### src/rtl/fetch_pc_stack.sv
// Instruction-fetch stage: PC register, ROM address, instruction register and
// a circular hardware return stack for CALL/RETURN.
module fetch_pc_stack #(
  parameter int unsigned          PC_W      = 11,
  parameter int unsigned          INSTR_W   = 14,
  parameter int unsigned          STK_DEPTH = 8,
  parameter logic [INSTR_W-1:0]   NOP_WORD  = '0
) (
  input  logic                    clk,
  input  logic                    rst_n,
  input  logic                    en,
  output logic [PC_W-1:0]         Rom_addr_out,
  input  logic [INSTR_W-1:0]      Rom_data_in,
  output logic [INSTR_W-1:0]      Ir_out,
  output logic [PC_W-1:0]         Ir_pc_out,
  output logic                    Ir_valid,
  input  logic                    Jump_in,
  input  logic                    Call_in,
  input  logic                    Ret_in,
  input  logic                    Skip_in,
  input  logic [PC_W-1:0]         Jump_addr_in,
  output logic [$clog2(STK_DEPTH):0] Stk_depth,
  output logic                    Stk_ovf,
  output logic                    Stk_unf
);

  localparam int unsigned SP_W  = $clog2(STK_DEPTH);
  localparam int unsigned DEP_W = SP_W + 1;
  localparam logic [DEP_W-1:0] DEPTH_FULL = DEP_W'(STK_DEPTH);

  logic [PC_W-1:0]    r_pc;
  logic [INSTR_W-1:0] r_ir;
  logic [PC_W-1:0]    r_ir_pc;
  logic               r_valid;
  logic [SP_W-1:0]    r_sp;
  logic [DEP_W-1:0]   r_depth;
  logic               r_ovf;
  logic               r_unf;
  logic [PC_W-1:0]    r_stack [STK_DEPTH];

  logic [PC_W-1:0]    w_pc_next;
  logic [SP_W-1:0]    w_sp_dec;
  logic               w_push;
  logic               w_pop;
  logic               w_bubble;

  // Next PC selection with priority Ret > Call > Jump > Skip > sequential.
  always_comb begin
    w_sp_dec  = r_sp - SP_W'(1);
    w_pop     = Ret_in;
    w_push    = Call_in & ~Ret_in;
    w_bubble  = Ret_in | Call_in | Jump_in | Skip_in;
    w_pc_next = r_pc + PC_W'(1);
    if (Ret_in) begin
      w_pc_next = r_stack[w_sp_dec];
    end else if (Call_in || Jump_in) begin
      w_pc_next = Jump_addr_in;
    end
  end

  always_ff @(posedge clk or negedge rst_n) begin
    if (!rst_n) begin
      r_pc    <= '0;
      r_ir    <= NOP_WORD;
      r_ir_pc <= '0;
      r_valid <= 1'b0;
      r_sp    <= '0;
      r_depth <= '0;
      r_ovf   <= 1'b0;
      r_unf   <= 1'b0;
      r_stack <= '{default: '0};
    end else if (en) begin
      r_pc    <= w_pc_next;
      r_ir_pc <= r_pc;
      if (w_bubble) begin
        r_ir    <= NOP_WORD;
        r_valid <= 1'b0;
      end else begin
        r_ir    <= Rom_data_in;
        r_valid <= 1'b1;
      end
      // Pointer always wraps; occupancy saturates and raises a sticky flag instead.
      if (w_pop) begin
        r_sp <= w_sp_dec;
        if (r_depth == '0) begin
          r_unf <= 1'b1;
        end else begin
          r_depth <= r_depth - DEP_W'(1);
        end
      end else if (w_push) begin
        r_stack[r_sp] <= r_pc;
        r_sp          <= r_sp + SP_W'(1);
        if (r_depth == DEPTH_FULL) begin
          r_ovf <= 1'b1;
        end else begin
          r_depth <= r_depth + DEP_W'(1);
        end
      end
    end
  end

  assign Rom_addr_out = r_pc;
  assign Ir_out       = r_ir;
  assign Ir_pc_out    = r_ir_pc;
  assign Ir_valid     = r_valid;
  assign Stk_depth    = r_depth;
  assign Stk_ovf      = r_ovf;
  assign Stk_unf      = r_unf;

endmodule

### config.mk
export PLATFORM = ihp-sg13g2
export DESIGN_NAME = fetch_pc_stack
export DESIGN_NICKNAME = d
export VERILOG_FILES = /design/src/rtl/fetch_pc_stack.sv
export SDC_FILE = /design/constraint.sdc
export NUM_CORES = 1
export LEC_CHECK = 0
export ABC_CLOCK_PERIOD_IN_PS = 2800
export BUFFER_PORTS_ARGS = -buffer_cell sg13g2_buf_2
export CAP_MARGIN = 20
export CORE_MARGIN = 22
export CORE_UTILIZATION = 60
export DETAILED_ROUTE_END_ITERATION = 6
export PLACE_DENSITY = 0.84
export SETUP_SLACK_MARGIN = 0.1
export SLEW_MARGIN = 10
export SYNTH_ARGS = -nofsm -noshare
export SYNTH_HDL_FRONTEND = slang
export SYNTH_SLANG_ARGS = --single-unit
### constraint.sdc
create_clock -name clk -period 2.8 [get_ports clk]
set_input_delay 0.84 -clock clk [delete_from_list [all_inputs] [get_ports clk]]
set_output_delay 0.84 -clock clk [all_outputs]
set_load 0.01 [all_outputs]
After elaboration in Yosys (flattened, before gate mapping)
Index checks and enable logic that the tools add are counted.
- add/subtract/negate cells: 5
- $lt $le $gt $ge: 3
- equal/unequal tests: 3
- mux-type cells: 16
- bitwise logic cells: 7
- reductions and logical operators: 9
- operators with widths (operator ; number):
    $bwmux W88 ; 1
    $mux W11 ; 5
    $bmux W11 S3 ; 1
    $demux W11 S3 ; 1
    $mux W4 ; 4
    $mux W14 ; 1
    $add A11 B1 Y11 const B ; 1
    $ge A4 B4 Y1 const B ; 2
    $not A3 Y4 ; 2
    $reduce_and A4 Y1 ; 2
    $mux W3 ; 2
    $reduce_and A3 Y1 ; 2
    $add A4 B1 Y4 const B ; 1
    $eq A4 B4 Y1 const B ; 1
    $logic_not A4 Y1 ; 1
    $lt A4 B1 Y1 const B ; 1
    $ne A2 B2 Y1 const B ; 2
    $sub A4 B1 Y4 const B ; 1
    $add A3 B1 Y3 const B ; 1
    $or A1 B1 Y1 ; 3
    $sub A3 B1 Y3 const B ; 1
    $reduce_and A2 Y1 ; 1
    $reduce_bool A2 Y1 ; 1
    $and A1 B1 Y1 ; 1
    other kinds (4) ; 4
- register bits: 134

Logic depth before layout (Yosys ltp)
Gate-level depths: netlist (run 1).
- depth after elaboration: 6
- depth in mapped cells: 7
- depth with buffers taken out: 5

Least setup slack after synthesis (run 1)
Ideal clock, no wire load.
- kind: input -> register
- start point: input port en
- end point: register r_stack[42] (netlist bit)
- setup time: 122 ps
- arrival: 1623 ps
- slack: 1055 ps
- stages on the path: 7
- path buffers: 2
- path through: inv_8 nor2_2 buf_8 nand3_1 nor3_2 buf_8 mux2_1
- cells in the longest elaborated chain, start to end: 1
- ends and longest elaborated chain (item ; RTL line ; RTL):
    from (decl) ; 11 ; input logic en,
    $reduce_and A3 Y1 (no source line) ; - ;
    to (signal, indexed assignment) ; 91 ; r_stack[r_sp] <= r_pc;
    to (decl) ; 39 ; logic [PC_W-1:0] r_stack [STK_DEPTH];
No other way between the ends.
A chain may end at the register's enable or synchronous reset.

Final worst setup path (run 1)
- start point: input port en
- end point: register r_stack[27] (netlist bit)
Same word-level chain as after synthesis.

==> results of run 1 <==
[per-layer routing]
metal / vias to the layer above / share of wire (%) / wire length [um] / global-route usage, %
Metal1: 2227 / - / - / -
Metal2: 2216 / 51 / 11900 / 23.3
Metal3: 157 / 45 / 10500 / 15.2
Metal4: 2 / 3.8 / 891 / 0.0812
Metal5: - / 0.026 / 6 / 0
[critical path, delay by kind of cell]
family / cells / cell delay, ns
buffers and inverters: 3 / 0.51
muxes: 1 / 0.23
and+or+nand+nor: 3 / 0.61
[cells in the final DEF, fill, tap and decap left out]
cell type,Yosys,final
buf_1,25,67
and2_1,2,2
nand2b_1,11,11
nor2b_1,5,5
nand3_1,8,8
buf_8,7,33
inv_8,1,1
or3_1,3,3
mux4_1,17,17
nor2_2,5,5
a22oi_1,28,28
inv_1,21,27
a21oi_1,13,13
nor4_2,1,1
dfrbpq_1,134,134
o21ai_1,23,23
nor2_1,14,14
xor2_1,6,6
nor3_1,6,6
buf_16,0,16
a221oi_1,2,2
buf_2,16,76
a21o_1,8,8
nand2_1,19,19
or2_1,2,2
nand4_1,4,4
and3_1,1,1
xnor2_1,6,6
nor2b_2,1,1
mux2_1,110,110
and4_1,1,1
nor3_2,1,1
nor4_1,4,4
[sequential cells by signal, summed over array words and instances (netlist names)]
name and flops:
Stk_ovf 1, Stk_unf 1, r_sp 3, Ir_valid 1, Ir_pc_out 11, Stk_depth 4, Rom_addr_out 11, Ir_out 14
r_stack 88
[power groups by stage]
stage	Sequential, uW	Combinational, uW	Clock (uW)
final	3810	1660	2410
after detailed placement	3820	1630	0
after CTS	3810	1660	2410
after global routing	3860	1780	2510
after global placement	3790	1590	0
after floorplan	3700	1280	0
[metrics by stage]
stage / hold WS [ns] / power [uW] / setup WS (ns) / instances / util [%]
2_1_floorplan: 0.289 / 4980 / 1.05 / 506 / -
3_3_place_gp: 0.278 / 5390 / 0.564 / 600 / 64.9
3_5_place_dp: 0.284 / 5450 / 0.517 / 600 / 64.9
4_1_cts: 0.292 / 7880 / 0.875 / 655 / 73.1
5_1_grt: 0.298 / 8150 / 0.795 / 655 / 73.1
6_report: 0.286 / 7880 / 0.848 / 655 / 73.1
[kinds of logic after synthesis]
group           count (synthesis)  share of synthesized area (%)
compound gates                 74                           6.57
flops                         134                           56.7
xor+xnor                       12                           1.50
mux                           127                           22.8
buf+inv                        71                           5.51
simple gates                   88                           6.95
[final cells by class]
type | instances | area, sq um
Sequential cell | 134 | 6560
Clock buffer | 49 | 1500
Multi-Input combinational cell | 301 | 4390
Inverter | 22 | 132
Clock inverter | 6 | 32.7
Fill cell | 727 | 5080
Timing Repair Buffer | 143 | 1180
[path summary, 6_finish.rpt]
kind	slack, ns	start	depth (start not counted)	end
max in group asynchronous	1.32	rst_n	4	r_stack[82]
hold reg to reg	0.29	Stk_ovf	1	Stk_ovf
setup reg to reg	1.16	r_sp[0]	6	Rom_addr_out[5]
hold / removal	0.29	Stk_ovf	1	Stk_ovf
setup / recovery	0.85	en	7	r_stack[27]
min in group asynchronous	0.90	rst_n	2	r_stack[0]
==> impl_results.md, run 1 <==
* Root Driver: buf_8
* GRT overflow at 0
* Largest area contributor in the netlist: dfrbpq_1
* Maximum VDD drop at about 9500 uV
* Post_cts resized at 0
* Post-Syn Nets at between 500 and 600
* Syn Inst Count at roughly 500
* Sw power at about 1800 uW
* CTS tree: done
* Least-Margin Pin Slew at 0.378 ns
* Slew HR at between 80% and 90%
* Worst min path class: reg2reg
* Sink Count at 134
* Via-per-instance ratio at 7.03
* Worst-path cell chain: buf_2, inv_8, nor2_2, nand3_1, nor2_2, buf_1, mux2_1
* Seq pwr share at between 40% and 50%
* Setup TNS after final layout at 0 ns
* Max Cap Violations at 0
* Share of layout cells above drive strength 1 at 20.5%
* DIE AREA at 0.0335 sq mm
* Post-Route WL at 23300 um
* Vias in the first global route at between 4000 and 5000
* IO Port Bufs at 74
* CP peak stage delay at about 0.33 ns
* Min Tclk post-route at 1.95 ns
* Worst-path fanout max at 8
* Crit share post-route at a little over two thirds
* Synth-to-Final Area Change at 19.0%
* Well Taps at 0
* Most frequent cells after synthesis: 134 x dfrbpq_1, 110 x mux2_1, 28 x a22oi_1
* Design Area, Final at approximately 0.014 sq mm
* Largest net degree at the start of global routing at 17
* Required time worst endpoint at ~3.0 ns
* Yosys Warn Count at 1
* Clk Latency, worst-skew pair at between 0.3 and 0.4 ns
* Clock power share at about 30%
* Crit path kind: in2reg
* Gpl congestion at between 0.6 and 0.7
* CP endpoint kind: flop
* Sw frac at between 20% and 30%
* FF+latch count, synth at 134
* DP Area at between 0.01 and 0.015 sq mm
* Slowest-stage cell, CP: buf_1
* Internal power at just over 6000 uW
* Clk_skew at around 0.015 ns
* Cts hold-fix bufs at 0
* Leak at ~0.44 uW
* Final Setup Violations at 0
* Part of the power in combinational logic at between 20% and 30%
* Fin. max-slew vios at 0
* Syn_area_per_cell at approximately 23 sq um
* CP most frequent cell: nor2_2
* Cell area after synthesis at between 0.01 and 0.015 sq mm
* Pwr dens at roughly 570 mW/mm^2
* Max Root-Sink Buffers at 3
* Drt drc at 0
* Most numerous cell in the Yosys netlist: dfrbpq_1
* 1st-pass router iterations at 5
* Failing checks: max-fanout violations
* DR iter-0 viols at 258
* Max-fanout violation count at 1
* CP Launch Type: primary input
* Maximum clock rate at between 0.5 and 0.6 GHz
* RSZ-0062 raised after global routing: no
* Post-synth top area share at between 50% and 60%
* CTS H-tree lvls at 5
* Global-route wire length before repair at approximately 36000 um
* Nets@finish at ~700
* Die height at 183 um
* Antenna violations before repair at 0
* Distinct cells, synth at 33
* Hold Vio Cnt, Final at 0
* Clk slew on worst S/H paths at about 0.02 ns
* Post-DP HPWL at between 15000 and 20000 um
* Top cells by area, synth: dfrbpq_1 57%, mux2_1 17%, mux4_1 5.6%
* ANT cells at 0
* Total GRT Usage at a little under a tenth
* Average wire per standard cell at about 36 um
* ANT nets after route at 0
* Via count at 4602
* Seq/Total Area, Yosys at between 50% and 60%
* Ports at 75
* Core Footprint at 0.0189 sq mm
* WP data arrival at 2.19 ns
* Die X at roughly 180 um
* Starting Density at roughly three fifths
* Site Rows at 36
* Status: finished with violations
* Setup Buffers After CTS at 0
* Total CTS buffers at 49
* Main synth FF type: dfrbpq_1
No activity file was read; power rests on OpenSTA's default activity.
==> run 2, diff against run 1 <==
--- a/config.mk
+++ b/config.mk
@@ -5,13 +5,13 @@
 export SDC_FILE = /design/constraint.sdc
 export NUM_CORES = 1
 export LEC_CHECK = 0
-export ABC_CLOCK_PERIOD_IN_PS = 2800
+export ABC_CLOCK_PERIOD_IN_PS = 1900
 export BUFFER_PORTS_ARGS = -buffer_cell sg13g2_buf_2
 export CAP_MARGIN = 20
 export CORE_MARGIN = 22
-export CORE_UTILIZATION = 60
+export CORE_UTILIZATION = 58
 export DETAILED_ROUTE_END_ITERATION = 6
-export PLACE_DENSITY = 0.84
+export PLACE_DENSITY = 0.82
 export SETUP_SLACK_MARGIN = 0.1
 export SLEW_MARGIN = 10
 export SYNTH_ARGS = -nofsm -noshare
==> constraint.sdc (replaced) <==
create_clock -name clk -period 1.9 [get_ports clk]
set_input_delay 0.57 -clock clk [delete_from_list [all_inputs] [get_ports clk]]
set_output_delay 0.57 -clock clk [all_outputs]
set_load 0.01 [all_outputs]
==> run 2 against run 1 <==
Final area is 1.2% higher. Sequential power is 47% higher. Flip-flop and latch count stayed put. Combinational power up 52%. Hold slack improved by 0.018 ns. The flow still finishes with violations (max-fanout violations). Highest routed layer unchanged. Critical path type is now reg2reg.
==> impl_results.md, run 2 (synthesis gave the netlist of run 1 again) <==
* CP most frequent cell: buf_1
* Clk_skew at around 0.0077 ns
* IO Port Bufs at between 70 and 80
* DR iter-0 viols at a little over 300
* Clk Latency, worst-skew pair at between 0.3 and 0.4 ns
* Fin. max-slew vios at 0
* Leak at 0.488 uW
* Global-route wire length before repair at between 30000 and 40000 um
* Hold Vio Cnt, Final at 0
* Min-delay src: Stk_ovf
* Via count at around 4700
* Post_cts resized at 0
* Pwr dens at between 800 and 900 mW/mm^2
* Post-Route WL at 24700 um
* Worst-path cell chain: buf_1, buf_1, nand2b_1, nor2_1, buf_2, mux2_1
* Metal2 WL at between 10000 and 15000 um
* Vias in the first global route at slightly below 5000
* Failing checks: max-fanout violations
* Most frequent cells in the layout: 134 x dfrbpq_1, 110 x mux2_1, 81 x buf_1
* Site Rows at 37
* Min Tclk post-route at around 1.6 ns
* Maximum clock rate at 0.639 GHz
* Max Used Layer: Metal5
* DIE AREA at between 0.03 and 0.04 sq mm
* Via-per-instance ratio at ~7
* Total CTS buffers at between 40 and 50
* Worst min path class: reg2reg
* Die X at roughly 190 um
* Final Setup Violations at 0
* Most flops, register: r_stack
* Worst-path fanout max at 8
* Synth-to-Final Area Change at 20.4%
* Max-fanout violation count at 1
* 1st-pass router iterations at 5
* Cts hold-fix bufs at 0
* CP peak stage delay at ~0.30 ns
* Core Footprint at 0.0197 sq mm
* CTS tree: done
* Crit path kind: reg2reg
* RSZ-0062 raised after global routing: no
* CTS H-tree lvls at 5
* Sink Count at roughly 130
* Die height at about 190 um
* Setup Buffers After CTS at 0
* ANT cells at 0
* Drt drc at 0
* Max Root-Sink Buffers at 3
* Crit share post-route at between 80% and 90%
* Total stage count of the critical path at 6
* Hold depth at 1
* WL Metal4 at approximately 1200 um
* Largest register FFs at between 80 and 90
* Antenna violations before repair at 0
* Fill cells at ~760
* ANT nets after route at 0
* Slew HR at a little under nine tenths
* FF-to-FF path depth at 6
* GRT overflow at 0
* Largest net degree at the start of global routing at 17
* Total GRT Usage at slightly below 10%
* Clk slew on worst S/H paths at 0.03 ns
* Well Taps at 0
* Ports at 75
* WP data arrival at about 1.8 ns
* RR Startpoint: r_sp[0]
* Average wire per standard cell at ~37 um
* Share of layout cells above drive strength 1 at between 20% and 30%
* Delay-heaviest family, CP: buffers and inverters
* Max Cap Violations at 0
* Status: finished with violations
* Buf+Inv Stages, Crit Path at 3
* CP startpoint: r_sp[0]
* Starting Density at approximately three fifths
* Slowest-stage cell, CP: buf_1
* Root Driver: buf_8
* Metal3 wire len at approximately 11000 um
* CP Launch Type: flop
* Design Power at 11600 uW
* Post-DP HPWL at 17300 um
* Setup TNS after final layout at 0 ns
* Nets@finish at 702
* Gpl congestion at around 0.55
* Commonest non-fill, non-tap cell in the layout: dfrbpq_1
* CP endpoint kind: flop
* Least-Margin Pin Slew at between 0.3 and 0.4 ns
* Maximum VDD drop at 9850 uV
* Required time worst endpoint at between 2 and 2.5 ns
==> run 2: cell types whose count changed in the layout (fill, tap and decap cells not counted) <==
cell	before	now
buf_1	67	81
buf_2	76	80
buf_8	33	34
==> run 2: layout make-up <==
class                      count  area [sq um]  share of cell area (%)
multi-input combinational    301          4390                    31.4
sequential                   134          6560                    47.0
clock inverter                 6          32.7                   0.234
clock buffer                  49          1500                    10.8
inverter                      22           132                   0.949
timing repair buffer         162          1340                    9.58
==> run 2: power by group <==
part | internal, uW | switching (uW)
clock | 2500 | 1040
sequential | 5150 | 441
combinational | 1390 | 1130
==> run 2: path summary, 6_finish.rpt <==
path                            slack [ns]          end
worst max-delay path                  0.33  r_stack[76]
worst min-delay path                  0.30      Stk_ovf
worst max register to register        0.33  r_stack[76]
worst min register to register        0.30      Stk_ovf
max in group asynchronous             0.91  r_stack[26]
min in group asynchronous             0.48  r_stack[47]
==> run 2: layer usage <==
layer   up-vias  GRT usage (%)
Metal1     2262              -
Metal4        5         0.0799
Metal2     2256           25.3
Metal3      197           15.3
Metal5        -              0
==> run 2: through the flow <==
stage / utilization [%] / hold slack (ns) / area (sq um) / setup slack [ns] / instances
floorplan: - / 0.289 / 11600 / 0.425 / 506
global placement: 62.9 / 0.275 / 12400 / 0.200 / 619
detailed placement: 62.9 / 0.278 / 12400 / 0.135 / 619
CTS: 70.7 / 0.300 / 14000 / 0.350 / 674
global route: 70.7 / 0.321 / 14000 / 0.220 / 674
finish: 70.7 / 0.305 / 14000 / 0.334 / 674
==> run 3, diff against run 2 <==
--- a/config.mk
+++ b/config.mk
@@ -5,7 +5,7 @@
 export SDC_FILE = /design/constraint.sdc
 export NUM_CORES = 1
 export LEC_CHECK = 0
-export ABC_CLOCK_PERIOD_IN_PS = 1900
+export ABC_CLOCK_PERIOD_IN_PS = 1500
 export BUFFER_PORTS_ARGS = -buffer_cell sg13g2_buf_2
 export CAP_MARGIN = 20
 export CORE_MARGIN = 22
==> constraint.sdc (replaced) <==
create_clock -name clk -period 1.5 [get_ports clk]
set_input_delay 0.45 -clock clk [delete_from_list [all_inputs] [get_ports clk]]
set_output_delay 0.45 -clock clk [all_outputs]
set_load 0.01 [all_outputs]
==> run 3 against run 2 <==
The run still ends with max-fanout violations unresolved. First-iteration DRC count is 3.6% higher. Combinational power increased by 29%. Via count increased by 0.97%. Power increased by 27%.
==> impl_results.md, run 3 (synthesis gave the netlist of run 1 again) <==
* Status: finished with violations
* Failing checks: max-fanout violations
* Total stage count of the critical path at 2
* CP startpoint: Rom_addr_out[1]
* ANT nets after route at 0
* Post-DP HPWL at about 17000 um
* Synth-to-Final Area Change at 21.7%
* CP endpoint kind: output pin
* Slew HR at 87.9%
* Starting Density at between 50% and 60%
* Crit path kind: reg2out
* Via count at 4766
* Worst hold slack at between 0.2 and 0.3 ns
* CP peak stage delay at between 0.2 and 0.3 ns
* Post-Route WL at 24600 um
* Maximum VDD drop at roughly 12000 uV
* Site Rows at 37
* WP data arrival at approximately 0.9 ns
* Max Cap Violations at 0
* Well Taps at 0
* Clk_skew at roughly 0.018 ns
* Commonest non-fill, non-tap cell in the layout: dfrbpq_1
* Largest register FFs at between 80 and 90
* Cts hold-fix bufs at 0
* Post_cts resized at 0
* CP Launch Type: flop
* Worst-path fanout max at 7
* Worst setup path end: Rom_addr_out[1]
* RR Startpoint: r_sp[0]
* Setup Buffers After CTS at 0
* Sink Count at 134
* Clk slew on worst S/H paths at approximately 0.020 ns
* 1st-pass router iterations at 4
* CTS H-tree lvls at 5
* Final Setup Violations at 0
* Most frequent cells in the layout: 134 x dfrbpq_1, 110 x mux2_1, 95 x buf_2
* Setup TNS after final layout at 0 ns
* Least-Margin Pin Slew at 0.303 ns
* Average wire per standard cell at approximately 36 um
* Vias in the first global route at between 4000 and 5000
* DIE AREA at roughly 0.034 sq mm
* Root Driver: buf_8
* Buf+Inv Stages, Crit Path at 2
* Global-route wire length before repair at 37100 um
* Required time worst endpoint at about 1.1 ns
* Via-per-instance ratio at slightly below 7
* IO Port Bufs at 74
* Largest net degree at the start of global routing at 17
* Max-fanout violation count at 1
* Fin. max-slew vios at 0
* Antenna violations before repair at 0
* Core Footprint at just under 0.02 sq mm
* Worst min path class: in2reg
* Crit share post-route at 89.9%
* Ports at 75
* Drt drc at 0
* Total GRT Usage at 9.67%
* Share of layout cells above drive strength 1 at 23.2%
* Nets@finish at between 700 and 800
* FF-to-FF path depth at 5
* Delay-heaviest family, CP: flip-flops
* Min Tclk post-route at between 1 and 1.5 ns
* Maximum clock rate at between 0.7 and 0.8 GHz
* Worst-path cell chain: buf_2, buf_2
* GRT overflow at 0
* Gpl congestion at about 0.55
* CTS tree: done
* Clk Latency, worst-skew pair at approximately 0.37 ns
* Max Root-Sink Buffers at 3
* Leak at ~0.49 uW
* Most flops, register: r_stack
* Slowest-stage cell, CP: dfrbpq_1
* Hold Vio Cnt, Final at 0
* Die height at 185 um
* Pwr dens at 1050 mW/mm^2
* R2R Path End: r_stack[74]
* Reg2reg setup slack at ~0.23 ns
* DR iter-0 viols at 315
* RSZ-0062 raised after global routing: yes
* CP most frequent cell: buf_2
* Fill cells at 741
* Die X at 185 um
* Total CTS buffers at 49
* ANT cells at 0
[run 3: cell types whose count changed in the layout (fill, tap and decap cells not counted), sizes merged]
cell | before | now
buf | 211 | 222
[run 3: layout make-up]
class	instances	area, sq um	share of cell area [%]
Inverter	22	132	0.939
Clock buffer	49	1500	10.7
Multi-Input combinational cell	301	4390	31.1
Sequential cell	134	6560	46.5
Clock inverter	6	32.7	0.231
Timing Repair Buffer	173	1490	10.6
[run 3: routing by layer]
| metal | wire [um] | vias up | track usage (%) |
|---|---|---|---|
| Metal5 | 0 | - | 0 |
| Metal4 | 1100 | 0 | 0.279 |
| Metal3 | 10900 | 155 | 14.7 |
| Metal2 | 12600 | 2320 | 25.0 |
| Metal1 | - | 2291 | - |
[run 3: how the worst min path moves through the flow]
stage / start / endpoint / cells after the start / slack, ns
detailed placement: Stk_ovf / Stk_ovf / 1 / 0.27
CTS: Rom_data_in[12] / Ir_out[12] / 3 / 0.25
finish: Rom_data_in[3] / Ir_out[3] / 3 / 0.28
floorplan: Stk_ovf / Stk_ovf / 1 / 0.29
global placement: Stk_ovf / Stk_ovf / 1 / 0.27
global route: Rom_data_in[3] / Ir_out[3] / 3 / 0.25
[run 3: stage by stage]
step	instance area (sq um)	utilization (%)	worst slack (ns)	instances	power (uW)
6_report	14100	71.5	0.151	685	14800
5_1_grt	14100	71.5	0.0801	685	15300
4_1_cts	14100	71.5	0.107	685	14800
3_5_place_dp	12600	63.7	0.0266	630	10300
3_3_place_gp	12600	63.7	0.0708	630	10100
2_1_floorplan	11600	-	0.145	506	9290
[run 3: report_power, final]
part | total (uW) | switching [uW] | internal (uW)
sequential | 7060 | 543 | 6520
clock | 4470 | 1300 | 3170
combinational | 3240 | 1440 | 1790
total | 14800 | 3290 | 11500
[run 3: worst register-to-register path, stage by stage, from the launching register on]
cell and delay [ns]:
dfrbpq_1 0.29, buf_2 0.25, nand2b_1 0.15, nor2_1 0.10, buf_2 0.17, mux2_1 0.20
